$ cat config.mk
export PLATFORM = asap7
export DESIGN_NAME = transpose_stream
export DESIGN_NICKNAME = d
export VERILOG_FILES = /design/src/rtl/transpose_pkg.sv /design/src/rtl/transpose_bank.sv /design/src/rtl/transpose_stream.sv
export SDC_FILE = /design/constraint.sdc
export NUM_CORES = 1
export LEC_CHECK = 0
export BUFFER_PORTS_ARGS = -buffer_cell BUFx2_ASAP7_75t_R
export CAP_MARGIN = 20
export CORE_ASPECT_RATIO = 0.6
export CORE_MARGIN = 1.5
export CORE_UTILIZATION = 30
export CORNER = WC
export CTS_CLUSTER_SIZE = 10
export DETAILED_ROUTE_END_ITERATION = 6
export PLACE_DENSITY = 0.55
export SYNTH_ARGS = -nofsm -noshare
export SYNTH_HDL_FRONTEND = slang
export SYNTH_HIERARCHICAL = 1
export SYNTH_MINIMUM_KEEP_SIZE = 0
export SYNTH_SLANG_ARGS = --single-unit
export TNS_END_PERCENT = 20
$ cat constraint.sdc
# times in ps, capacitances in fF
create_clock -name clock -period 480 [get_ports clock]
set_input_delay 24 -clock clock [delete_from_list [all_inputs] [get_ports clock]]
set_output_delay 24 -clock clock [all_outputs]
set_load 1 [all_outputs]
$ cat src/rtl/transpose_pkg.sv
// rtl/transpose_pkg.sv - shared helpers for the streaming transpose unit
package transpose_pkg;

  // Counter width for a 0..n-1 counter; never narrower than one bit.
  function automatic int cnt_w(input int n);
    return (n > 1) ? $clog2(n) : 1;
  endfunction

endpackage

$ cat src/rtl/transpose_bank.sv
// rtl/transpose_bank.sv - one NUM x WIDTH row store with a column read mux
module transpose_bank
  import transpose_pkg::*;
#(
  parameter int NUM   = 8,
  parameter int WIDTH = 6
) (
  input  logic                       clock,
  input  logic                       rst,
  input  logic                       i_we,
  input  logic [cnt_w(NUM)-1:0]      i_wrow,
  input  logic [WIDTH-1:0]           i_wdata,
  input  logic [cnt_w(WIDTH)-1:0]    i_rcol,
  output logic [NUM-1:0]             o_rdata
);

  logic [WIDTH-1:0] r_mem [NUM];

  // Row write port; the whole array clears on reset so the read mux is deterministic.
  always_ff @(posedge clock or posedge rst) begin
    if (rst) begin
      for (int r = 0; r < NUM; r++) begin
        r_mem[r] <= '0;
      end
    end else if (i_we) begin
      r_mem[i_wrow] <= i_wdata;
    end
  end

  // Column read: bit r of the output is bit i_rcol of stored row r.
  always_comb begin
    o_rdata = '0;
    for (int r = 0; r < NUM; r++) begin
      o_rdata[r] = r_mem[r][i_rcol];
    end
  end

endmodule

$ cat src/rtl/transpose_stream.sv
// rtl/transpose_stream.sv - ping-pong row-in / column-out streaming transpose
module transpose_stream
  import transpose_pkg::*;
#(
  parameter int NUM   = 8,
  parameter int WIDTH = 6
) (
  input  logic              clock,
  input  logic              rst,
  input  logic [WIDTH-1:0]  in_data,
  input  logic              in_valid,
  input  logic              in_last,
  output logic              in_ready,
  output logic [NUM-1:0]    out_data,
  output logic              out_valid,
  output logic              out_last,
  input  logic              out_ready,
  output logic              err_last
);

  localparam int ROW_W = cnt_w(NUM);
  localparam int COL_W = cnt_w(WIDTH);
  localparam logic [ROW_W-1:0] ROW_LAST = ROW_W'(NUM - 1);
  localparam logic [COL_W-1:0] COL_LAST = COL_W'(WIDTH - 1);

  logic [1:0]       r_full;
  logic             r_wsel;
  logic             r_rsel;
  logic [ROW_W-1:0] r_wrow;
  logic [COL_W-1:0] r_rcol;
  logic             r_err_last;

  logic [1:0]       w_full_nxt;
  logic [1:0]       w_we;
  logic             w_wr_fire;
  logic             w_rd_fire;
  logic             w_row_end;
  logic             w_col_end;
  logic [NUM-1:0]   w_rdata [2];

  assign in_ready  = !r_full[r_wsel];
  assign out_valid = r_full[r_rsel];
  assign w_wr_fire = in_valid && in_ready;
  assign w_rd_fire = out_valid && out_ready;
  assign w_row_end = (r_wrow == ROW_LAST);
  assign w_col_end = (r_rcol == COL_LAST);
  assign w_we[0]   = w_wr_fire && !r_wsel;
  assign w_we[1]   = w_wr_fire && r_wsel;
  assign out_data  = w_rdata[r_rsel];
  assign out_last  = out_valid && w_col_end;
  assign err_last  = r_err_last;

  transpose_bank #(.NUM(NUM), .WIDTH(WIDTH)) u_bank0 (
    .clock   (clock),
    .rst     (rst),
    .i_we    (w_we[0]),
    .i_wrow  (r_wrow),
    .i_wdata (in_data),
    .i_rcol  (r_rcol),
    .o_rdata (w_rdata[0])
  );

  transpose_bank #(.NUM(NUM), .WIDTH(WIDTH)) u_bank1 (
    .clock   (clock),
    .rst     (rst),
    .i_we    (w_we[1]),
    .i_wrow  (r_wrow),
    .i_wdata (in_data),
    .i_rcol  (r_rcol),
    .o_rdata (w_rdata[1])
  );

  // Fill and drain always target different banks, so both updates apply together.
  always_comb begin
    w_full_nxt = r_full;
    if (w_wr_fire && w_row_end) begin
      w_full_nxt[r_wsel] = 1'b1;
    end
    if (w_rd_fire && w_col_end) begin
      w_full_nxt[r_rsel] = 1'b0;
    end
  end

  // Bank occupancy flags.
  always_ff @(posedge clock or posedge rst) begin
    if (rst) begin
      r_full <= '0;
    end else begin
      r_full <= w_full_nxt;
    end
  end

  // Write side: row counter and bank select; a block ends purely on row count.
  always_ff @(posedge clock or posedge rst) begin
    if (rst) begin
      r_wrow <= '0;
      r_wsel <= 1'b0;
    end else if (w_wr_fire) begin
      if (w_row_end) begin
        r_wrow <= '0;
        r_wsel <= !r_wsel;
      end else begin
        r_wrow <= r_wrow + 1'b1;
      end
    end
  end

  // Read side: column counter and bank select.
  always_ff @(posedge clock or posedge rst) begin
    if (rst) begin
      r_rcol <= '0;
      r_rsel <= 1'b0;
    end else if (w_rd_fire) begin
      if (w_col_end) begin
        r_rcol <= '0;
        r_rsel <= !r_rsel;
      end else begin
        r_rcol <= r_rcol + 1'b1;
      end
    end
  end

  // Sticky flag for an in_last marker that disagrees with the row position.
  always_ff @(posedge clock or posedge rst) begin
    if (rst) begin
      r_err_last <= 1'b0;
    end else if (w_wr_fire && (in_last != w_row_end)) begin
      r_err_last <= 1'b1;
    end
  end

endmodule

==> impl_results.md, run 1 <==
- Status: complete, but fails checks
- Failing checks: setup timing
- Setup Viol. Count Final: 8
- Post-DR wirelength/cell: 2.43 um
- Dpl cell area: 96.9 sq um
- Ys Warns: 34
- CTS tree: built
- Worst-path cell chain: INVx4, BUFx12f, NAND2x1, OA211x2, AO221x1, AND2x2, AO21x1, BUFx3
- Port bufs: 22
- Max Root-Sink Buffers: 2
- Total Neg Setup Slack: -328 ps
- Starting Density: 0.304
- Crit Path Max Fanout: 11
- Routed WL: 2160 um
- Clk sinks: 107
- Fill cell count: 1,402
- Min Tclk post-route: 526 ps
- Routed Antenna Nets: 0
- Total power: 1.09 mW
- Grt total ovfl: 0
- Antenna cells: 0
- Hold Path Sink: r_rsel
- Slew Limit Headroom: 0.406
- CP Launch Type: flop
- Yosys cell types: 29
- RSZ-0062 raised after global routing: yes
- PwrDens: 10,800 nW/um^2
- RR Endpoint: u_bank1/r_mem[26]
- Max-Cap Viols: 0
- Standard-cell rows: 49
- H-tree depth: 3
- Crit path buffers/inverters: 3
- Floorplan die area: 416 sq um
- CP max-delay cell: DFFASRHQNx1
- CTS root buffer: BUFx8
- Largest net degree at the start of global routing: 28
- WS Path Type: flop to output port
- Hold Crit Class: input port to flop
- Vias in the first global route: 5,292
- Mapped cell area: 89.8 sq um
- Drt pass-1 iters: 4
- Die W: 25.3 um
- Area growth from synthesis to layout: 12.5%
- Period utilization: 1.10
- Clock-pin slew of the registers on the worst-case setup and hold paths: 30 ps
- Hpwl dp: 1450 um
- DRT iter0 DRCs: 147
- Worst Hold Launch: out_ready
- Seq/Total Area, Yosys: 0.451
- Peak VDD IR: 2810 uV
- Final Hold Slack: 5.64 ps
- FMAX: 1900 MHz
- First-pass GRT wire length: 3180 um
- CP peak stage delay: 113 ps
- Primary FF master, synth: DFFASRHQNx1
- DRC violations left: 0
- Fraction of registers with async set or reset after synthesis: 1.00
- Vias per cell: 7.54
- Worst-Skew Late Latency: 81 ps
- Share of layout cells above drive strength 1: 0.297
- FF-to-FF path depth: 6
- Cts bufs inserted: 9
- Worst EP arrival: 502 ps
- Hold Violations, Final: 0
- Clk_skew: 4.83 ps
- CP required: 456 ps
- Total track usage: 0.0626
- FF+latch count, synth: 107
- Placer congestion estimate: 0.566
- DR vias: 6,699
- Die Ht: 16.4 um
- Synth Area per Inst: 0.137 sq um
- Synth Instances: 656
- Critical path's top delay family: compound AO/OA/AOI/OAI gates
- R2r setup slk: 40 ps
- Slew @ Worst Pin: 190 ps
- Final worst slack: -46.3 ps
- WHS Path Cells: 3
- Final instance area: 101 sq um
- I/O Pins: 23
- Fin nets: 797
- Critical Path Sink Type: output port
- Slew Limit Fails: 0
- R2R Path Start: r_wsel
- Leak: 966 nW
- Placeable Area: 295 sq um
- Core Util, Final: 0.343
[timing repair]
action	in CTS	in global routing
setup endpoints to repair	8	8
cloned	1	0
pin swaps	1	1
resized for setup	11	5
setup buffers	3	2
hold endpoints to repair	59	0
hold buffers	3	0
[how the worst max path moves through the flow]
stage | startpoint | endpoint | slack [ps] | cells after the start
after floorplan | r_rcol[0] | out_data[1] | 52 | 7
after global placement | r_rcol[0] | out_data[5] | 37 | 8
after detailed placement | r_rcol[0] | out_data[1] | 32 | 8
after CTS | r_rcol[0] | out_data[4] | -43 | 8
after global routing | r_rcol[0] | out_data[1] | -59 | 8
final | r_rcol[0] | out_data[0] | -46 | 8
[where the power goes]
part / switching, mW / leakage, nW / internal (mW)
Combinational: 0.304 / 691 / 0.277
Clock: 0.0711 / 48.6 / 0.0777
Sequential: 0.0504 / 227 / 0.306
Total: 0.426 / 966 / 0.661
[worst min-delay path, cell delays in order]
cell and delay [ps]:
BUFx2 24, AND4x2 33, XNOR2x1 31
[cell families (layout without fill, tap and decap cells)]
| logic type | Yosys count | in the layout | share of synthesized area |
|---|---|---|---|
| AO/OA/AOI/OAI | 177 | 177 | 0.206 |
| XOR/XNOR | 6 | 6 | 0.0112 |
| buffers and inverters | 166 | 197 | 0.114 |
| flip-flops | 107 | 107 | 0.451 |
| other | 3 | 107 | 0.00146 |
| AND/OR/NAND/NOR | 197 | 197 | 0.216 |
[synthesized netlist by cell type (all sizes together), types with 3 or more instances]
master,instances,area share
INV,120,0.060
DFFASRHQN,107,0.45
OA21,97,0.11
OR4,48,0.055
BUF,46,0.054
AO21,43,0.042
NOR2,41,0.040
OR5,25,0.032
NAND2,24,0.025
OR3,24,0.023
OA211,17,0.022
AND4,16,0.020
AO221,16,0.026
AND2,11,0.011
AND3,6,0.0058
XNOR2,6,0.011
TIEHI,3,0.0015
[metal layers]
| layer | GRT usage | wire [um] |
|---|---|---|
| M5 | 0.0102 | 22 |
| M6 | 0 | 4 |
| M4 | 0.0206 | 219 |
| M7 | 0 | 0 |
| M3 | 0.0974 | 868 |
| M2 | 0.180 | 1050 |
[state kept, by name, indices dropped and copies added, names as in the netlist]
signal / count
r_wsel: 1
r_rsel: 1
r_rcol: 3
u_bank0/r_mem: 48
u_bank1/r_mem: 48
r_wrow: 3
r_full: 2
err_last: 1
[final cells by class]
cell class | instances | area [sq um] | share of cell area
inverter | 120 | 5.51 | 0.0545
timing repair buffer | 61 | 5.88 | 0.0581
sequential | 107 | 40.6 | 0.401
tap | 98 | 2.86 | 0.0283
clock inverter | 2 | 0.175 | 0.00173
clock buffer | 14 | 2.41 | 0.0238
tie | 107 | 4.68 | 0.0463
multi-input combinational | 380 | 39.0 | 0.386
[layout by cell type, fill, tap and decap left out, types with 5 or more instances in the layout]
| cell | netlist | layout |
|---|---|---|
| AND3x1 | 6 | 6 |
| BUFx2 | 16 | 41 |
| BUFx8 | 0 | 11 |
| DFFASRHQNx1 | 107 | 107 |
| OR5x1 | 25 | 25 |
| BUFx6f | 8 | 6 |
| INVx1 | 114 | 108 |
| AND4x2 | 11 | 11 |
| AND4x1 | 5 | 5 |
| AO221x1 | 16 | 16 |
| TIEHIx1 | 3 | 107 |
| OA211x2 | 17 | 17 |
| OR3x1 | 24 | 24 |
| INVx2 | 2 | 7 |
| AND2x2 | 11 | 11 |
| NAND2x1 | 21 | 20 |
| OA21x2 | 97 | 97 |
| AO21x1 | 43 | 43 |
| NOR2x1 | 41 | 40 |
| BUFx3 | 12 | 8 |
| OR4x1 | 48 | 48 |
[metrics by stage]
stage	worst slack [ps]	std cells
floorplan	51.9	760
global placement	37.0	864
detailed placement	32.2	864
CTS	-43.4	887
global route	-59.2	889
finish	-46.3	889
Note: power is estimated with default switching activity, not from simulation.
==> run 2: changes to the inputs <==
Settings changed: CTS_CLUSTER_SIZE 10 to 16.
Clock period 480 ps to 645 ps, I/O delays scaled along.
==> run 2 against run 1 <==
The run now ends clean. Sequential power shrank 25%. Setup slack better by 81 ps. Largest power group unchanged. Register-to-register slack improved by 140 ps. Critical endpoint unchanged. Largest cell class unchanged. Sequential cell count is the same.
==> impl_results.md, run 2 (synthesis results as in run 1) <==
- CP required: 613 ps
- RR Endpoint: u_bank0/r_mem[8]
- R2R Path Start: r_wrow[0]
- Setup Viol. Count Final: 0
- Max Root-Sink Buffers: 2
- Most used routing layer: M2
- First-pass GRT wire length: 3220 um
- Peak VDD IR: 2020 uV
- R2r setup slk: 179 ps
- Total track usage: 0.0630
- Vias per cell: 7.52
- Grt M2 use: 0.176
- Largest regs: u_bank0/r_mem x48, u_bank1/r_mem x48
- FMAX: 1640 MHz
- Critical Path Sink Type: output port
- CP Launch Type: flop
- M3 usage: 0.102
- Crit Path Max Fanout: 32
- Hold Violations, Final: 0
- Total power: 0.768 mW
- CTS root buffer: BUFx8
- Antenna cells: 0
- WHS Path Cells: 3
- Drt pass-1 iters: 4
- Post-DR wirelength/cell: 2.47 um
- Vias in the first global route: 5,499
- Routed WL: 2140 um
- Worst EP arrival: 578 ps
- Clk sinks: 107
- PwrDens: 7800 nW/um^2
- Placer congestion estimate: 0.547
- Share of layout cells above drive strength 1: 0.275
- Status: finished, final reports clean
- WS Path Type: flop to output port
- Fin nets: 776
- Slew Limit Headroom: 0.287
- Starting Density: 0.304
- Min Tclk post-route: 610 ps
- H-tree depth: 3
- Die W: 25.3 um
- RSZ-0062 raised after global routing: no
- Post-cts gate resize count: 0
- Hold buffers post-CTS: 2
- Largest net degree at the start of global routing: 33
- Clk_skew: 5.30 ps
- M4 Use GR: 0.0200
- Period utilization: 0.946
- Hpwl dp: 1450 um
- DR vias: 6,524
- Standard-cell rows: 49
- Cts bufs inserted: 9
- Hold Crit Class: input port to flop
- Worst-Skew Late Latency: 83 ps
- Slew @ Worst Pin: 228 ps
- Leak: 903 nW
- Commonest non-fill, non-tap cell in the layout: INVx1
- Total Neg Setup Slack: 0 ps
- Clock-pin slew of the registers on the worst-case setup and hold paths: 32 ps
- I/O Pins: 23
- Floorplan die area: 416 sq um
- Grt total ovfl: 0
- Worst Hold Launch: in_valid
- Dpl cell area: 95.5 sq um
- CTS tree: built
- Hold Path Sink: err_last
- Area growth from synthesis to layout: 9.53%
- FF-to-FF path depth: 5
- Most frequent cells in the layout: 108 x INVx1, 107 x DFFASRHQNx1, 107 x TIEHIx1
- DRT iter0 DRCs: 195
- Die Ht: 16.4 um
- Port bufs: 22
- DRC violations left: 0
- Fill cell count: 1,448
- Placeable Area: 295 sq um
- Postcts setup bufs: 0
- Routed Antenna Nets: 0
- Final instance area: 98.4 sq um
- Slew Limit Fails: 0
- Max-Cap Viols: 0
run 2: worst max-delay path: stages (launching register included):
cell         delay, ps
DFFASRHQNx1        124
INVx4               64
BUFx6f              72
NAND2x1             20
OA211x2             57
AO221x1             47
AND2x2              32
AO21x1              33
BUFx2               32
run 2: layer usage:
layer | vias to the layer above | wire [um]
M7 | - | 0
M6 | 0 | 0
M5 | 0 | 31
M4 | 32 | 224
M3 | 370 | 869
M2 | 3752 | 1020
M1 | 2370 | -
run 2: layout make-up:
class | instances | area (sq um) | share of cell area
inverter | 120 | 5.51 | 0.0560
tie | 107 | 4.68 | 0.0476
timing repair buffer | 40 | 3.09 | 0.0314
sequential | 107 | 40.6 | 0.412
tap | 98 | 2.86 | 0.0290
multi-input combinational | 380 | 38.9 | 0.395
clock buffer | 9 | 1.57 | 0.0160
clock inverter | 7 | 1.21 | 0.0123
run 2: power breakdown:
group | internal (mW) | leakage [nW] | total, mW | switching, mW
registers | 0.227 | 227 | 0.266 | 0.0388
logic | 0.178 | 632 | 0.395 | 0.216
clock network | 0.0441 | 44.4 | 0.106 | 0.0623
run 2: worst max path at each step:
stage / cells past startpoint / from / end / slack, ps
6_report: 8 / r_rcol[0] / out_data[0] / 35
5_1_grt: 8 / r_rcol[0] / out_data[0] / 13
4_1_cts: 8 / r_rcol[0] / out_data[0] / 32
3_5_place_dp: 8 / r_rcol[0] / out_data[0] / 132
3_3_place_gp: 8 / r_rcol[0] / out_data[0] / 135
2_1_floorplan: 7 / r_rcol[0] / out_data[1] / 209
run 2: stage by stage:
stage	hold WS, ps	utilization	setup slack [ps]	instances
3_3_place_gp	80.7	0.324	135	850
3_5_place_dp	80.6	0.324	132	850
4_1_cts	1.11	0.333	32.3	868
2_1_floorplan	39.9	-	209	760
5_1_grt	2.79	0.333	12.8	868
6_report	3.27	0.333	34.8	868
==> run 3: changes to the inputs <==
Settings changed: BUFFER_PORTS_ARGS -buffer_cell BUFx2_ASAP7_75t_R to default, DONT_BUFFER_PORTS from default to 1.
==> run 3 against run 2 <==
First-iteration DRC count grew 9.7%. Sequential cell count is the same. Clock skew shrank 0.32 ps. Final cell count shrank 0.23%. Die area is the same. Combinational power shrank 2%. Highest routed layer unchanged. Clock power is essentially flat. Sequential power is essentially flat. Cell area shrank 0.55%.
==> impl_results.md, run 3 (synthesis results as in run 1) <==
- Status: finished, final reports clean
- Vias per cell: 7.79
- Share of layout cells above drive strength 1: 0.273
- Antenna cells: 0
- Critical Path Sink Type: output port
- Hpwl dp: 1400 um
- Standard-cell rows: 49
- CTS root buffer: BUFx8
- Setup Viol. Count Final: 0
- Area growth from synthesis to layout: 8.93%
- H-tree depth: 3
- Hold buffers post-CTS: 18
- Worst-path cell chain: INVx4, BUFx2, NAND2x1, OA211x2, AO221x1, AO21x1
- First-pass GRT wire length: 3280 um
- Fin nets: 774
- PwrDens: 7740 nW/um^2
- Commonest non-fill, non-tap cell in the layout: INVx1
- CTS tree: built
- DRC violations left: 0
- Slew Limit Headroom: 0.370
- Routed WL: 2300 um
- Hold Crit Class: input port to flop
- Critical path's top delay family: buffers and inverters
- I/O Pins: 23
- Starting Density: 0.304
- Drt pass-1 iters: 4
- CP peak stage delay: 123 ps
- RSZ-0062 raised after global routing: no
- CP required: 613 ps
- Placer congestion estimate: 0.558
- WHS Path Cells: 2
- Postcts setup bufs: 0
- R2R Path Start: r_wsel
- DRT iter0 DRCs: 214
- Worst Hold Launch: in_data[1]
- Largest regs: u_bank0/r_mem x48, u_bank1/r_mem x48
- Crit Path Max Fanout: 44
- Total Neg Setup Slack: 0 ps
- Largest net degree at the start of global routing: 45
- DR vias: 6,747
- Routed Antenna Nets: 0
- Die Ht: 16.4 um
- Clk sinks: 107
- FMAX: 1660 MHz
- Worst-Skew Late Latency: 82 ps
- Port bufs: 0
- Crit. Startpoint: r_rcol[0]
- Leak: 895 nW
- Post-DR wirelength/cell: 2.65 um
- Clk_skew: 4.98 ps
- Cts bufs inserted: 9
- Min Tclk post-route: 602 ps
- Worst EP arrival: 570 ps
- CP Launch Type: flop
- Placeable Area: 295 sq um
- Floorplan die area: 416 sq um
- Clock-pin slew of the registers on the worst-case setup and hold paths: 31 ps
- Period utilization: 0.933
- Place WS: 143 ps
- RR Endpoint: u_bank1/r_mem[39]
- WS Path Type: flop to output port
- FF-to-FF path depth: 5
- Grt total ovfl: 0
- Slew Limit Fails: 0
- Core Util, Final: 0.332
- Peak VDD IR: 1910 uV
- Post-cts gate resize count: 0
- Die W: 25.3 um
- Hold Violations, Final: 0
- Slew @ Worst Pin: 201 ps
- Total track usage: 0.0658
- R2r setup slk: 163 ps
- Max-Cap Viols: 0
- Most frequent cells in the layout: 108 x INVx1, 107 x DFFASRHQNx1, 107 x TIEHIx1
- Final worst slack: 43.2 ps
- CP max-delay cell: DFFASRHQNx1
- Hold Path Sink: u_bank1/r_mem[31]
- Max Root-Sink Buffers: 2
- Vias in the first global route: 5,307
- Crit path buffers/inverters: 2
## run 3: changes by cell type in the layout (fill, tap and decap cells not counted), moves of 2 or more
cell,delta
INVx5,-2
BUFx2,-3
INVx3,+2
BUFx5,+2
## run 3: how the worst max path moves through the flow
stage / endpoint / slack [ps] / cells after the start
global placement: out_data[6] / 145 / 6
global route: out_data[0] / 21 / 6
detailed placement: out_data[6] / 143 / 6
CTS: out_data[6] / 43 / 6
floorplan: out_data[1] / 209 / 7
finish: out_data[0] / 43 / 6
## run 3: power breakdown
part | switching (mW) | internal (mW)
registers | 0.0388 | 0.228
clock network | 0.0551 | 0.0494
logic | 0.217 | 0.169
total | 0.311 | 0.446
## run 3: cell type report
| type | count | area (sq um) |
|---|---|---|
| fillers | 1398 | 197 |
| inverters | 120 | 5.51 |
| well taps | 98 | 2.86 |
| repair buffers | 38 | 2.96 |
| clock inverters | 5 | 0.423 |
| multi-input cells | 380 | 38.9 |
| flip-flops and latches | 107 | 40.6 |
| clock buffers | 11 | 1.95 |
| tie cells | 107 | 4.68 |
## run 3: routing by layer
layer / vias to the layer above / wire length [um] / share of wire / GRT usage
M7: - / 0 / 0 / 0
M6: 0 / 0 / 0 / 0
M5: 0 / 27 / 0.012 / 0.0110
M4: 24 / 289 / 0.13 / 0.0243
M3: 504 / 913 / 0.40 / 0.102
M2: 3855 / 1070 / 0.46 / 0.187
M1: 2364 / - / - / -
## run 3: metrics by stage
step	cell area (sq um)	hold slack (ps)	power, mW	std cells
after detailed placement	93.7	52.5	0.646	825
after global routing	97.9	0.191	0.785	866
after global placement	93.7	52.3	0.646	825
after floorplan	94.4	39.9	0.624	760
final	97.9	5.70	0.757	866
after CTS	97.4	0.0180	0.755	859
